## src/rtl/fir_pkg.sv

```systemverilog
// Shared types and helpers for the multi-channel FIR: FSM state encoding,
// accumulator sizing and the round/saturate narrowing helper.
package fir_pkg;

  typedef enum logic [1:0] {IDLE, MAC, OUT} state_t;

  function automatic int acc_w(input int data_w, input int coef_w, input int num_taps);
    return data_w + coef_w + $clog2(num_taps);
  endfunction

  // Round-half-up on the dropped bits, then clamp to the signed out_w range.
  function automatic logic signed [63:0] round_sat(input logic signed [63:0] acc,
                                                   input int shift, input int out_w);
    logic signed [63:0] r;
    logic signed [63:0] max_v;
    logic signed [63:0] min_v;
    r = acc;
    if (shift > 0) r = (acc + (64'sd1 <<< (shift - 1))) >>> shift;
    max_v = (64'sd1 <<< (out_w - 1)) - 64'sd1;
    min_v = -(64'sd1 <<< (out_w - 1));
    if (r > max_v) r = max_v;
    else if (r < min_v) r = min_v;
    return r;
  endfunction

endpackage

```

## src/rtl/fir_delay_line.sv

```systemverilog
// Per-channel circular sample history. The read port returns x_c[n-k] for the
// selected channel, where n is the most recently written sample.
module fir_delay_line #(
  parameter int NUM_TAPS = 10,
  parameter int DATA_W   = 16,
  parameter int NUM_CH   = 2,
  localparam int CH_W    = (NUM_CH > 1) ? $clog2(NUM_CH) : 1,
  localparam int K_W     = $clog2(NUM_TAPS)
) (
  input  logic                     clock,
  input  logic                     reset_n,
  input  logic                     we,
  input  logic [CH_W-1:0]          wr_ch,
  input  logic signed [DATA_W-1:0] wr_data,
  input  logic [CH_W-1:0]          rd_ch,
  input  logic [K_W-1:0]           rd_k,
  output logic signed [DATA_W-1:0] rd_data
);

  logic signed [DATA_W-1:0] mem [NUM_CH][NUM_TAPS];
  logic [K_W-1:0]           wr_ptr [NUM_CH];
  logic [K_W:0]             idx_sum;
  logic [K_W-1:0]           rd_idx;

  // The pointer sits one past the newest sample, so tap k lives at ptr-1-k.
  always_comb begin
    idx_sum = {1'b0, wr_ptr[rd_ch]} + (K_W+1)'(NUM_TAPS - 1) - {1'b0, rd_k};
    rd_idx  = idx_sum[K_W-1:0];
    if (idx_sum >= (K_W+1)'(NUM_TAPS)) rd_idx = K_W'(idx_sum - (K_W+1)'(NUM_TAPS));
  end

  assign rd_data = mem[rd_ch][rd_idx];

  always_ff @(posedge clock or negedge reset_n) begin
    if (!reset_n) begin
      for (int c = 0; c < NUM_CH; c++) begin
        wr_ptr[c] <= '0;
        for (int t = 0; t < NUM_TAPS; t++) mem[c][t] <= '0;
      end
    end else if (we) begin
      mem[wr_ch][wr_ptr[wr_ch]] <= wr_data;
      wr_ptr[wr_ch] <= (wr_ptr[wr_ch] == K_W'(NUM_TAPS - 1)) ? '0 : wr_ptr[wr_ch] + 1'b1;
    end
  end

endmodule

```

## src/rtl/fir_mc.sv

```systemverilog
// Time-multiplexed multi-channel FIR with one shared MAC and valid/ready handshakes.
// FIR_SAT_EN: when defined, narrowing rounds half-up and saturates; otherwise floor-shift and wrap.
//
// state | meaning
// IDLE  | in_ready high, coefficient writes accepted, waiting for a sample
// MAC   | one tap per cycle, k = 0..NUM_TAPS-1, newest sample paired with h[0]
// OUT   | result held on y/out_ch with out_valid high until the sink takes it
module fir_mc
  import fir_pkg::*;
#(
  parameter int NUM_TAPS = 10,
  parameter int DATA_W   = 16,
  parameter int COEF_W   = 16,
  parameter int NUM_CH   = 2,
  parameter int OUT_W    = 18,
  parameter int SHIFT    = 0,
  localparam int CH_W    = (NUM_CH > 1) ? $clog2(NUM_CH) : 1,
  localparam int K_W     = $clog2(NUM_TAPS)
) (
  input  logic                     clock,
  input  logic                     reset_n,
  input  logic                     in_valid,
  output logic                     in_ready,
  input  logic [CH_W-1:0]          in_ch,
  input  logic signed [DATA_W-1:0] xin,
  input  logic                     coef_we,
  input  logic [K_W-1:0]           coef_addr,
  input  logic signed [COEF_W-1:0] coef_data,
  output logic                     coef_err,
  output logic                     out_valid,
  input  logic                     out_ready,
  output logic [CH_W-1:0]          out_ch,
  output logic signed [OUT_W-1:0]  y
);

  localparam int ACC_W  = acc_w(DATA_W, COEF_W, NUM_TAPS);
  localparam int PROD_W = DATA_W + COEF_W;

  state_t                   state_q;
  logic [K_W-1:0]           k_q;
  logic [CH_W-1:0]          ch_q;
  logic signed [ACC_W-1:0]  acc_q;
  logic signed [COEF_W-1:0] h [NUM_TAPS];

  logic signed [DATA_W-1:0] x_rd;
  logic signed [PROD_W-1:0] prod;
  logic signed [ACC_W-1:0]  acc_next;
  logic signed [OUT_W-1:0]  y_next;
  logic                     ch_ok;
  logic                     addr_ok;
  logic                     accept;

  assign ch_ok   = 32'(in_ch) < NUM_CH;
  assign addr_ok = 32'(coef_addr) < NUM_TAPS;
  assign accept  = (state_q == IDLE) && in_valid && in_ready && ch_ok;

  fir_delay_line #(
    .NUM_TAPS(NUM_TAPS),
    .DATA_W  (DATA_W),
    .NUM_CH  (NUM_CH)
  ) u_delay_line (
    .clock  (clock),
    .reset_n(reset_n),
    .we     (accept),
    .wr_ch  (in_ch),
    .wr_data(xin),
    .rd_ch  (ch_q),
    .rd_k   (k_q),
    .rd_data(x_rd)
  );

  always_comb begin
    prod     = x_rd * h[k_q];
    acc_next = acc_q + ACC_W'(prod);
`ifdef FIR_SAT_EN
    y_next   = OUT_W'(round_sat(64'(acc_next), SHIFT, OUT_W));
`else
    y_next   = OUT_W'(acc_next >>> SHIFT);
`endif
  end

  always_ff @(posedge clock or negedge reset_n) begin
    if (!reset_n) begin
      state_q   <= IDLE;
      k_q       <= '0;
      ch_q      <= '0;
      acc_q     <= '0;
      in_ready  <= 1'b1;
      out_valid <= 1'b0;
      coef_err  <= 1'b0;
      out_ch    <= '0;
      y         <= '0;
      for (int t = 0; t < NUM_TAPS; t++) h[t] <= '0;
    end else begin
      coef_err <= 1'b0;
      case (state_q)
        IDLE: begin
          // Write lands before the pass starts, so a same-cycle accept sees the new tap.
          if (coef_we && addr_ok) h[coef_addr] <= coef_data;
          if (accept) begin
            ch_q     <= in_ch;
            acc_q    <= '0;
            k_q      <= '0;
            in_ready <= 1'b0;
            state_q  <= MAC;
          end
        end
        MAC: begin
          coef_err <= coef_we;
          acc_q    <= acc_next;
          k_q      <= k_q + 1'b1;
          if (k_q == K_W'(NUM_TAPS - 1)) begin
            y         <= y_next;
            out_ch    <= ch_q;
            out_valid <= 1'b1;
            state_q   <= OUT;
          end
        end
        OUT: begin
          coef_err <= coef_we;
          if (out_ready) begin
            out_valid <= 1'b0;
            in_ready  <= 1'b1;
            state_q   <= IDLE;
          end
        end
        default: state_q <= IDLE;
      endcase
    end
  end

endmodule

```

## config.mk

```make
export PLATFORM = asap7
export DESIGN_NAME = fir_mc
export DESIGN_NICKNAME = d
export VERILOG_FILES = /design/src/rtl/fir_pkg.sv /design/src/rtl/fir_delay_line.sv /design/src/rtl/fir_mc.sv
export SDC_FILE = /design/constraint.sdc
export NUM_CORES = 1
export LEC_CHECK = 0
export BUFFER_PORTS_ARGS = -buffer_cell BUFx2_ASAP7_75t_R
export CAP_MARGIN = 20
export CORE_UTILIZATION = 45
export CORNER = TC
export CTS_CLUSTER_SIZE = 14
export DETAILED_ROUTE_END_ITERATION = 12
export PLACE_DENSITY = 0.75
export SYNTH_ARGS = -nofsm -noshare
export SYNTH_HDL_FRONTEND = slang
export SYNTH_SLANG_ARGS = --single-unit
export TNS_END_PERCENT = 100
```

## constraint.sdc

```tcl
# times in ps, capacitances in fF
create_clock -name clock -period 1315 [get_ports clock]
set_input_delay 65.75 -clock clock [delete_from_list [all_inputs] [get_ports clock]]
set_output_delay 65.75 -clock clock [all_outputs]
set_load 5 [all_outputs]
```

==> reports/metrics.csv, run 1 <==
stage,metric,value,unit
worst_setup_path,CP endpoint kind,register,
worst_setup_path,Slowest cell on crit path,AND3x1,
routing,top sig layer,M7,
floorplan,# rows,122,
synthesis,"Seq/Total Area, Yosys",41.2,%
global_route,global-route wire length before repair,16.7,mm
global_route,total gr overflow,0,
synthesis,post-synth top area share,41.2,%
floorplan,Die W,35.1,um
finish,Post-Route Utilization,49.1,%
global_route,largest net degree at the start of global routing,148,
timing,worst slew pin tran,254,ps
timing,Pins Over Slew Limit,0,
finish,cell area after layout,534,um^2
synthesis,Mapped Cells,3612,
floorplan,die extent in y,35.1,um
synthesis,warnings from Yosys,1,
worst_setup_path,cell family with most CP delay,XOR/XNOR gates,
routing,DRT antenna net count,0,
worst_hold_path,Hold Path Class,in2async,
routing,wire length on M2,3.69,mm
routing,DR WL M4,1.33,mm
routing,DRC,0,
timing,minimum clock period,1285,ps
clock_tree,H-tree Lvls,2,
synthesis,Post-synth ARST share,100,%
synthesis,"top cells by area, synth","DFFASRHQNx1 41%, AO21x1 8.6%, NOR2x1 7.3%",
synthesis,largest area contributor in the synthesized netlist,DFFASRHQNx1,
worst_setup_path,critical path type,reg2reg,
timing,setup TNS,0,ps
clock_tree,CTS tree,done,
placed_design,HPWL Detailed,6.89,mm
global_route,Total GRT Usage,10.6,%
timing,Final setup violation count,0,
worst_setup_path,Startpoint Class,register,
routing,DR WL M3,5.55,mm
floorplan,core area,0.00109,mm^2
flow_run,Max Cap Viol,0,
finish,fraction of layout cells with a size suffix above 1,25.8,%
synthesis,commonest cells in the netlist,"535 x DFFASRHQNx1, 486 x AO21x1, 413 x NOR2x1",
worst_setup_path,CP most frequent cell,XNOR2x2,
timing,Final Cycle Share,97.7,%
worst_setup_path,Critical Path AT,1364,ps
timing,max_slew headroom,20.5,%
worst_setup_path,CP peak stage delay,74,ps
clock_tree,clock tree buffer depth,3,
synthesis,Yosys reg bits,535,
routing,Routed WL,10.8,mm
timing,Final Hold Viols,0,
clock_tree,clock tree root driver cell,BUFx8,
synthesis,Synth Cell Area,492,um^2
finish,Syn-to-layout area delta,8.46,%
routing,drt pass-1 iters,4,
routing,WL/cell,2.46,um
finish,nets@finish,4251,
clock_tree,"Clk pin slew, worst setup/hold paths",14,ps
clock_tree,CTS sink count,535,
global_route,vias in the first global route,29900,
worst_setup_path,"Buf+Inv Stages, Crit Path",6,
finish,ANT cells,0,
clock_tree,Worst-Skew Late Latency,107,ps
timing,Clock Skew,13.0,ps
timing,final hold slack,10.3,ps
synthesis,syn avg cell area,0.136,um^2
status,status,finished clean,
placed_design,Placer Congestion,0.601,
synthesis,Synth cell types,52,
synthesis,ys flop type,DFFASRHQNx1,
placed_design,Area after DPL,516,um^2
synthesis,most frequent cell after synthesis,DFFASRHQNx1,
floorplan,initial core utilization,45.3,%
worst_setup_path,worst path required time,1393,ps
floorplan,die area,0.00123,mm^2
routing,initial DRC count,882,
floorplan,number of I/O pins,64,
placed_design,Buffers on Ports,63,
routing,average via count per standard cell,7.53,
clock_tree,total CTS buffers,44,
routing,routed vias,33200,
worst_setup_path,crit path max fanout,28,
timing,Max Fclk,778,MHz
timing repair:
action	4_1_cts	5_1_grt
pin swaps	4	11
cloned	0	1
hold buffers	22	0
setup buffers	8	7
resized for setup	1	5
endpoints found under the setup margin	18	9
hold endpoints to repair	245	0
registers in the layout, indices dropped and copies added (netlist names), 2 cells and up:
| name | count |
|---|---|
| acc_q | 18 |
| h | 160 |
| k_q | 4 |
| state_q | 2 |
| u_delay_line.mem | 320 |
| u_delay_line.wr_ptr | 8 |
| y | 18 |
logic make-up after synthesis:
family          after synthesis  synth area share, %
compound gates              909                 18.8
xor+xnor                    128                 4.21
flops                       535                 41.2
other cells                   1              0.00889
fa+ha+maj                   137                 5.39
simple gates               1290                 23.2
buf+inv                     612                 7.23
area by class of cell:
| type | count | area (um^2) |
|---|---|---|
| repair buffers | 181 | 15.8 |
| tie cells | 535 | 23.4 |
| fillers | 5324 | 553 |
| clock inverters | 5 | 1.04 |
| multi-input cells | 2465 | 254 |
| well taps | 306 | 8.92 |
| clock buffers | 44 | 13.4 |
| flip-flops and latches | 535 | 203 |
| inverters | 330 | 14.4 |
cell usage in the layout, fill, tap and decap left out, drive strengths merged:
cell       instances
AND2             305
AND3              49
AND4              24
AND5               5
AO21             488
AO211              3
AO22               3
AO221              8
AO31               1
AO32              17
AO33              16
AOI21             33
AOI211             3
AOI22              1
BUF              225
CKINVDC            1
DFFASRHQN        535
FA               117
INV              334
MAJ               20
NAND2            307
NAND3              3
NOR2             413
OA21             146
OA211            151
OA22               4
OA221              1
OA31               8
OAI21             21
OAI22              5
OR2               40
OR3              130
OR4               13
OR5                1
TIEHI            535
XNOR2             97
XOR2              32
stage by stage:
step / setup slack, ps / std cells
floorplan: 1.94 / 4146
global placement: -55.7 / 4314
detailed placement: -81.6 / 4314
CTS: 1.33 / 4393
global route: -2.22 / 4401
finish: 29.6 / 4401
layer usage:
metal	vias to the layer above	GRT usage, %
M7	-	0
M6	4	0
M5	10	1.69
M4	158	1.82
M3	2286	22.6
M2	18800	25.3
M1	11900	-
path summary, 6_finish.rpt:
| check | to | slack (ps) | from | cells after the start |
|---|---|---|---|---|
| min in group clock | u_delay_line.mem[105] | 11 | xin[9] | 2 |
| max in group asynchronous | u_delay_line.mem[302] | 985 | reset_n | 5 |
| setup / recovery | acc_q[17] | 30 | ch_q | 36 |
| hold / removal | h[2] | 10 | reset_n | 3 |
| hold reg to reg | y[11] | 58 | y[11] | 1 |
| setup reg to reg | acc_q[17] | 30 | ch_q | 36 |
tightest hold or removal path, delay by kind of cell:
kind / cells / cell delay (ps)
buffers and inverters: 3 / 57
Power of run 1 is not shown: default switching activity piles up to over one toggle a cycle in this logic, so the estimate is an artifact.
==> run 2, diff against run 1 <==
--- a/config.mk
+++ b/config.mk
@@ -12,6 +12,7 @@
 export CTS_CLUSTER_SIZE = 14
 export DETAILED_ROUTE_END_ITERATION = 12
 export PLACE_DENSITY = 0.75
+export RECOVER_POWER = 25
 export SYNTH_ARGS = -nofsm -noshare
 export SYNTH_HDL_FRONTEND = slang
 export SYNTH_SLANG_ARGS = --single-unit
==> run 2 against run 1 <==
The run now ends with capacitance limit, slew limit unresolved; wire length is 0.10% higher; sequential share of layout area about the same; fmax is essentially flat; die area did not move.
==> reports/metrics.csv, run 2 (synthesis gave the netlist of run 1 again) <==
stage,metric,value,unit
finish,fraction of layout cells with a size suffix above 1,25.8,%
worst_setup_path,worst path required time,1393,ps
floorplan,die area,0.00123,mm^2
global_route,global-route wire length before repair,16.7,mm
routing,Routed WL,10.8,mm
routing,average via count per standard cell,7.58,
worst_setup_path,crit path max fanout,28,
routing,DRC,0,
worst_setup_path,CP most frequent cell,XNOR2x2,
finish,nets@finish,4251,
routing,DR WL M3,5.56,mm
flow_run,Max Cap Viol,1,
timing,Final Hold Viols,0,
floorplan,core area,0.00109,mm^2
routing,routed vias,33300,
routing,initial DRC count,878,
timing,Max Fclk,778,MHz
clock_tree,CTS sink count,535,
timing,final hold slack,12.4,ps
clock_tree,Worst-Skew Late Latency,105,ps
global_route,largest net degree at the start of global routing,148,
clock_tree,"Clk pin slew, worst setup/hold paths",14,ps
placed_design,Buffers on Ports,63,
floorplan,Die W,35.1,um
worst_setup_path,CP peak stage delay,73,ps
worst_hold_path,Hold Path Class,in2reg,
finish,Syn-to-layout area delta,8.41,%
timing,Final Cycle Share,97.7,%
clock_tree,clock tree root driver cell,BUFx8,
worst_setup_path,cell depth of the worst setup path,36,
routing,DRT antenna net count,0,
worst_setup_path,Startpoint Class,register,
routing,drt pass-1 iters,4,
global_route,Total GRT Usage,10.6,%
timing,max_slew headroom,-55.2,%
finish,ANT cells,0,
worst_setup_path,RR Startpoint,ch_q,
global_route,vias in the first global route,29900,
timing,Pins Over Slew Limit,125,
floorplan,number of I/O pins,64,
worst_setup_path,CP endpoint kind,register,
finish,register area,203,um^2
finish,max FFs per register,320,
worst_setup_path,Reg-to-Reg End,acc_q[17],
status,status,finished with violations,
clock_tree,total CTS buffers,44,
worst_setup_path,Critical Path AT,1363,ps
worst_setup_path,r2r setup slk,30,ps
worst_setup_path,"Buf+Inv Stages, Crit Path",6,
routing,WL/cell,2.46,um
placed_design,Placer Congestion,0.601,
clock_tree,CTS tree,done,
timing,Final setup violation count,0,
routing,wire length on M2,3.70,mm
placed_design,HPWL Detailed,6.89,mm
floorplan,initial core utilization,45.3,%
worst_setup_path,critical path type,reg2reg,
finish,Post-Route Utilization,49.1,%
finish,filler cell count,5329,
timing,minimum clock period,1285,ps
finish,biggest regs,"u_delay_line.mem (320), h (160)",
worst_hold_path,Hold Crit Depth,2,
timing,worst slew pin tran,497,ps
worst_hold_path,hold endpoint,u_delay_line.mem[105],
worst_hold_path,beginning of the worst hold path,xin[9],
worst_setup_path,cell family with most CP delay,XOR/XNOR gates,
worst_setup_path,FF-to-FF path depth,36,
finish,Biggest register,u_delay_line.mem,
finish,"commonest non-fill, non-tap cells in the layout","535 x DFFASRHQNx1, 535 x TIEHIx1, 484 x AO21x1, 413 x NOR2x1, 329 x INVx1",
global_route,total gr overflow,0,
status,failing checks,"capacitance limit, slew limit",
routing,DR WL M4,1.33,mm
clock_tree,clock tree buffer depth,3,
timing,Clock Skew,11.8,ps
floorplan,# rows,122,
floorplan,die extent in y,35.1,um
clock_tree,H-tree Lvls,2,
worst_setup_path,Slowest cell on crit path,AND3x1,
finish,area occupied by multi-input gates,254,um^2
## run 2: cell types whose count changed in the layout (fill, tap and decap cells not counted)
| cell | delta |
|---|---|
| BUFx2 | +5 |
| BUFx3 | -3 |
| BUFx6f | -1 |
| BUFx8 | -1 |
## run 2: worst max path at each step
stage / from / endpoint / slack [ps]
after floorplan: k_q[1] / acc_q[17] / 2
after global placement: ch_q / acc_q[14] / -56
after detailed placement: ch_q / acc_q[15] / -82
after CTS: ch_q / acc_q[17] / 1
after global routing: ch_q / acc_q[17] / -2
final: ch_q / acc_q[17] / 30
## run 2: metal layers
metal / share of wire [%] / up-vias / track usage [%]
M3: 51 / 2321 / 22.6
M1: - / 11900 / -
M7: 0.055 / - / 0
M4: 12 / 164 / 1.82
M5: 2.1 / 4 / 1.69
M6: 0 / 4 / 0
M2: 34 / 19000 / 25.3
## run 2: area by class of cell
class / instances / share of cell area, %
tie cells: 535 / 4.39
repair buffers: 181 / 2.92
inverters: 330 / 2.71
clock inverters: 5 / 0.194
flip-flops and latches: 535 / 38.0
well taps: 306 / 1.67
clock buffers: 44 / 2.51
multi-input cells: 2465 / 47.6
## run 2: metrics by stage
| step | setup WS, ps | setup TNS [ps] | cells | area [um^2] |
|---|---|---|---|---|
| after CTS | 1.33 | 0 | 4393 | 533 |
| after global placement | -55.7 | -484 | 4314 | 516 |
| final | 30.1 | 0 | 4401 | 534 |
| after global routing | -2.22 | -2.22 | 4401 | 534 |
| after floorplan | 1.94 | 0 | 4146 | 516 |
| after detailed placement | -81.6 | -898 | 4314 | 516 |
## run 2: timing repair
item                                    4_1_cts  5_1_grt
gates resized for setup                       1        5
endpoints found under the setup margin       18        9
hold endpoints to repair                    245        0
pin swaps                                     4       11
hold buffers                                 22        0
setup buffers                                 8        7
cloned                                        0        1
Power of run 2 is left out for the same reason.
==> run 3, diff against run 2 <==
--- a/config.mk
+++ b/config.mk
@@ -11,6 +11,7 @@
 export CORNER = TC
 export CTS_CLUSTER_SIZE = 14
 export DETAILED_ROUTE_END_ITERATION = 12
+export HOLD_SLACK_MARGIN = 15.0
 export PLACE_DENSITY = 0.75
 export RECOVER_POWER = 25
 export SYNTH_ARGS = -nofsm -noshare
==> run 3 against run 2 <==
Wire length rose by 0.63%; global-route usage rose by 0.065 points; non-clock buffer count rose by 40; count of clock-buffer cells in the layout did not move; the run still ends with capacitance limit, slew limit unresolved; via count rose by 0.76%; critical endpoint unchanged; clock skew fell by 0.54 ps.
==> reports/metrics.csv, run 3 (synthesis gave the netlist of run 1 again) <==
stage,metric,value,unit
worst_setup_path,CP most frequent cell,XNOR2x2,
finish,Biggest register,u_delay_line.mem,
clock_tree,Worst-Skew Late Latency,105,ps
timing,Clock Skew,11.2,ps
routing,WL/cell,2.45,um
clock_tree,total CTS buffers,44,
timing,Final Cycle Share,97.8,%
clock_tree,CTS sink count,535,
flow_run,Max Cap Viol,1,
finish,cell area after layout,536,um^2
worst_setup_path,crit path max fanout,23,
floorplan,die extent in y,35.1,um
timing,Pins Over Slew Limit,230,
placed_design,HPWL Detailed,6.89,mm
routing,routed vias,33600,
global_route,global-route wire length before repair,16.8,mm
worst_setup_path,Startpoint Class,register,
placed_design,Buffers on Ports,63,
timing,Final Hold Viols,0,
worst_setup_path,worst path required time,1394,ps
status,status,finished with violations,
worst_setup_path,FF-to-FF path depth,38,
finish,biggest regs,"u_delay_line.mem (320), h (160)",
finish,fraction of layout cells with a size suffix above 1,26.5,%
worst_setup_path,Critical Path AT,1364,ps
worst_setup_path,CP endpoint kind,register,
finish,area occupied by multi-input gates,254,um^2
floorplan,core area,0.00109,mm^2
finish,Post-Route Utilization,49.4,%
finish,nets@finish,4291,
timing,final hold slack,20.6,ps
global_route,Total GRT Usage,10.6,%
clock_tree,CTS tree,done,
routing,initial DRC count,843,
placed_design,Placer Congestion,0.601,
routing,average via count per standard cell,7.57,
floorplan,number of I/O pins,64,
worst_setup_path,CP peak stage delay,71,ps
timing,worst slew pin tran,503,ps
worst_setup_path,Slowest cell on crit path,FAx1,
clock_tree,clock tree root driver cell,BUFx8,
floorplan,# rows,122,
placed_design,Area after DPL,516,um^2
timing,Final setup violation count,0,
clock_tree,clock tree buffer depth,3,
global_route,vias in the first global route,30100,
finish,filler cell count,5332,
finish,max FFs per register,320,
timing,minimum clock period,1286,ps
floorplan,initial core utilization,45.3,%
finish,Syn-to-layout area delta,9.01,%
timing,Max Fclk,778,MHz
global_route,total gr overflow,0,
timing,max_slew headroom,-57.1,%
routing,DRC,0,
routing,drt pass-1 iters,4,
finish,ANT cells,0,
worst_hold_path,Hold Path Class,in2reg,
status,failing checks,"capacitance limit, slew limit",
global_route,largest net degree at the start of global routing,148,
routing,Routed WL,10.9,mm
worst_hold_path,Hold Crit Depth,3,
finish,register area,203,um^2
clock_tree,H-tree Lvls,2,
routing,DRT antenna net count,0,
finish,"commonest non-fill, non-tap cells in the layout","535 x DFFASRHQNx1, 535 x TIEHIx1, 484 x AO21x1, 413 x NOR2x1, 329 x INVx1",
clock_tree,"Clk pin slew, worst setup/hold paths",14,ps
floorplan,die area,0.00123,mm^2
worst_setup_path,critical path type,reg2reg,
floorplan,Die W,35.1,um
## run 3: cell types whose count changed in the layout (fill, tap and decap cells not counted), sizes merged
cell  change
BUF      +40
## run 3: repair_timing
item | in CTS | in global routing
gates cloned | 0 | 1
hold buffers | 62 | 0
setup endpoints to repair | 18 | 9
setup buffers | 8 | 7
hold endpoints to repair | 524 | 0
pin swaps | 4 | 11
## run 3: routing by layer
metal  track usage, %  vias up  wire (um)
M3               22.8     2376       5600
M4               1.67      161       1340
M6                  0        2          1
M2               25.6    19100       3720
M5               1.63        4        219
M1                  -    12000          -
M7                  0        -          4
## run 3: cell type report
cell class | instances | area share, %
multi-input combinational | 2465 | 47.3
sequential | 535 | 37.8
tie | 535 | 4.36
timing repair buffer | 221 | 3.44
inverter | 330 | 2.69
clock buffer | 44 | 2.49
tap | 306 | 1.66
clock inverter | 5 | 0.193
## run 3: path summary, 6_finish.rpt
path | from | to | slack, ps
max | ch_q | acc_q[17] | 29
min | coef_data[1] | h[97] | 21
max reg2reg | ch_q | acc_q[17] | 29
min reg2reg | y[11] | y[11] | 57
max in group asynchronous | reset_n | u_delay_line.mem[13] | 928
min in group asynchronous | reset_n | h[39] | 69
## run 3: through the flow
stage,setup WS (ps),setup TNS [ps],std cells
3_3_place_gp,-55.7,-484,4314
6_report,29.5,0,4441
4_1_cts,1.33,0,4433
3_5_place_dp,-81.6,-898,4314
2_1_floorplan,1.94,0,4146
5_1_grt,-2.22,-2.22,4441
## run 3: worst max-delay path, delay by kind of cell, from the launching register on
family | cells | cell delay, ps
flip-flops | 1 | 64
buffers and inverters | 6 | 147
AND/OR/NAND/NOR | 5 | 86
XOR/XNOR | 13 | 422
adder cells (fa/ha/maj) | 7 | 342
AO/OA/AOI/OAI | 7 | 187
Power of run 3 is left out for the same reason.
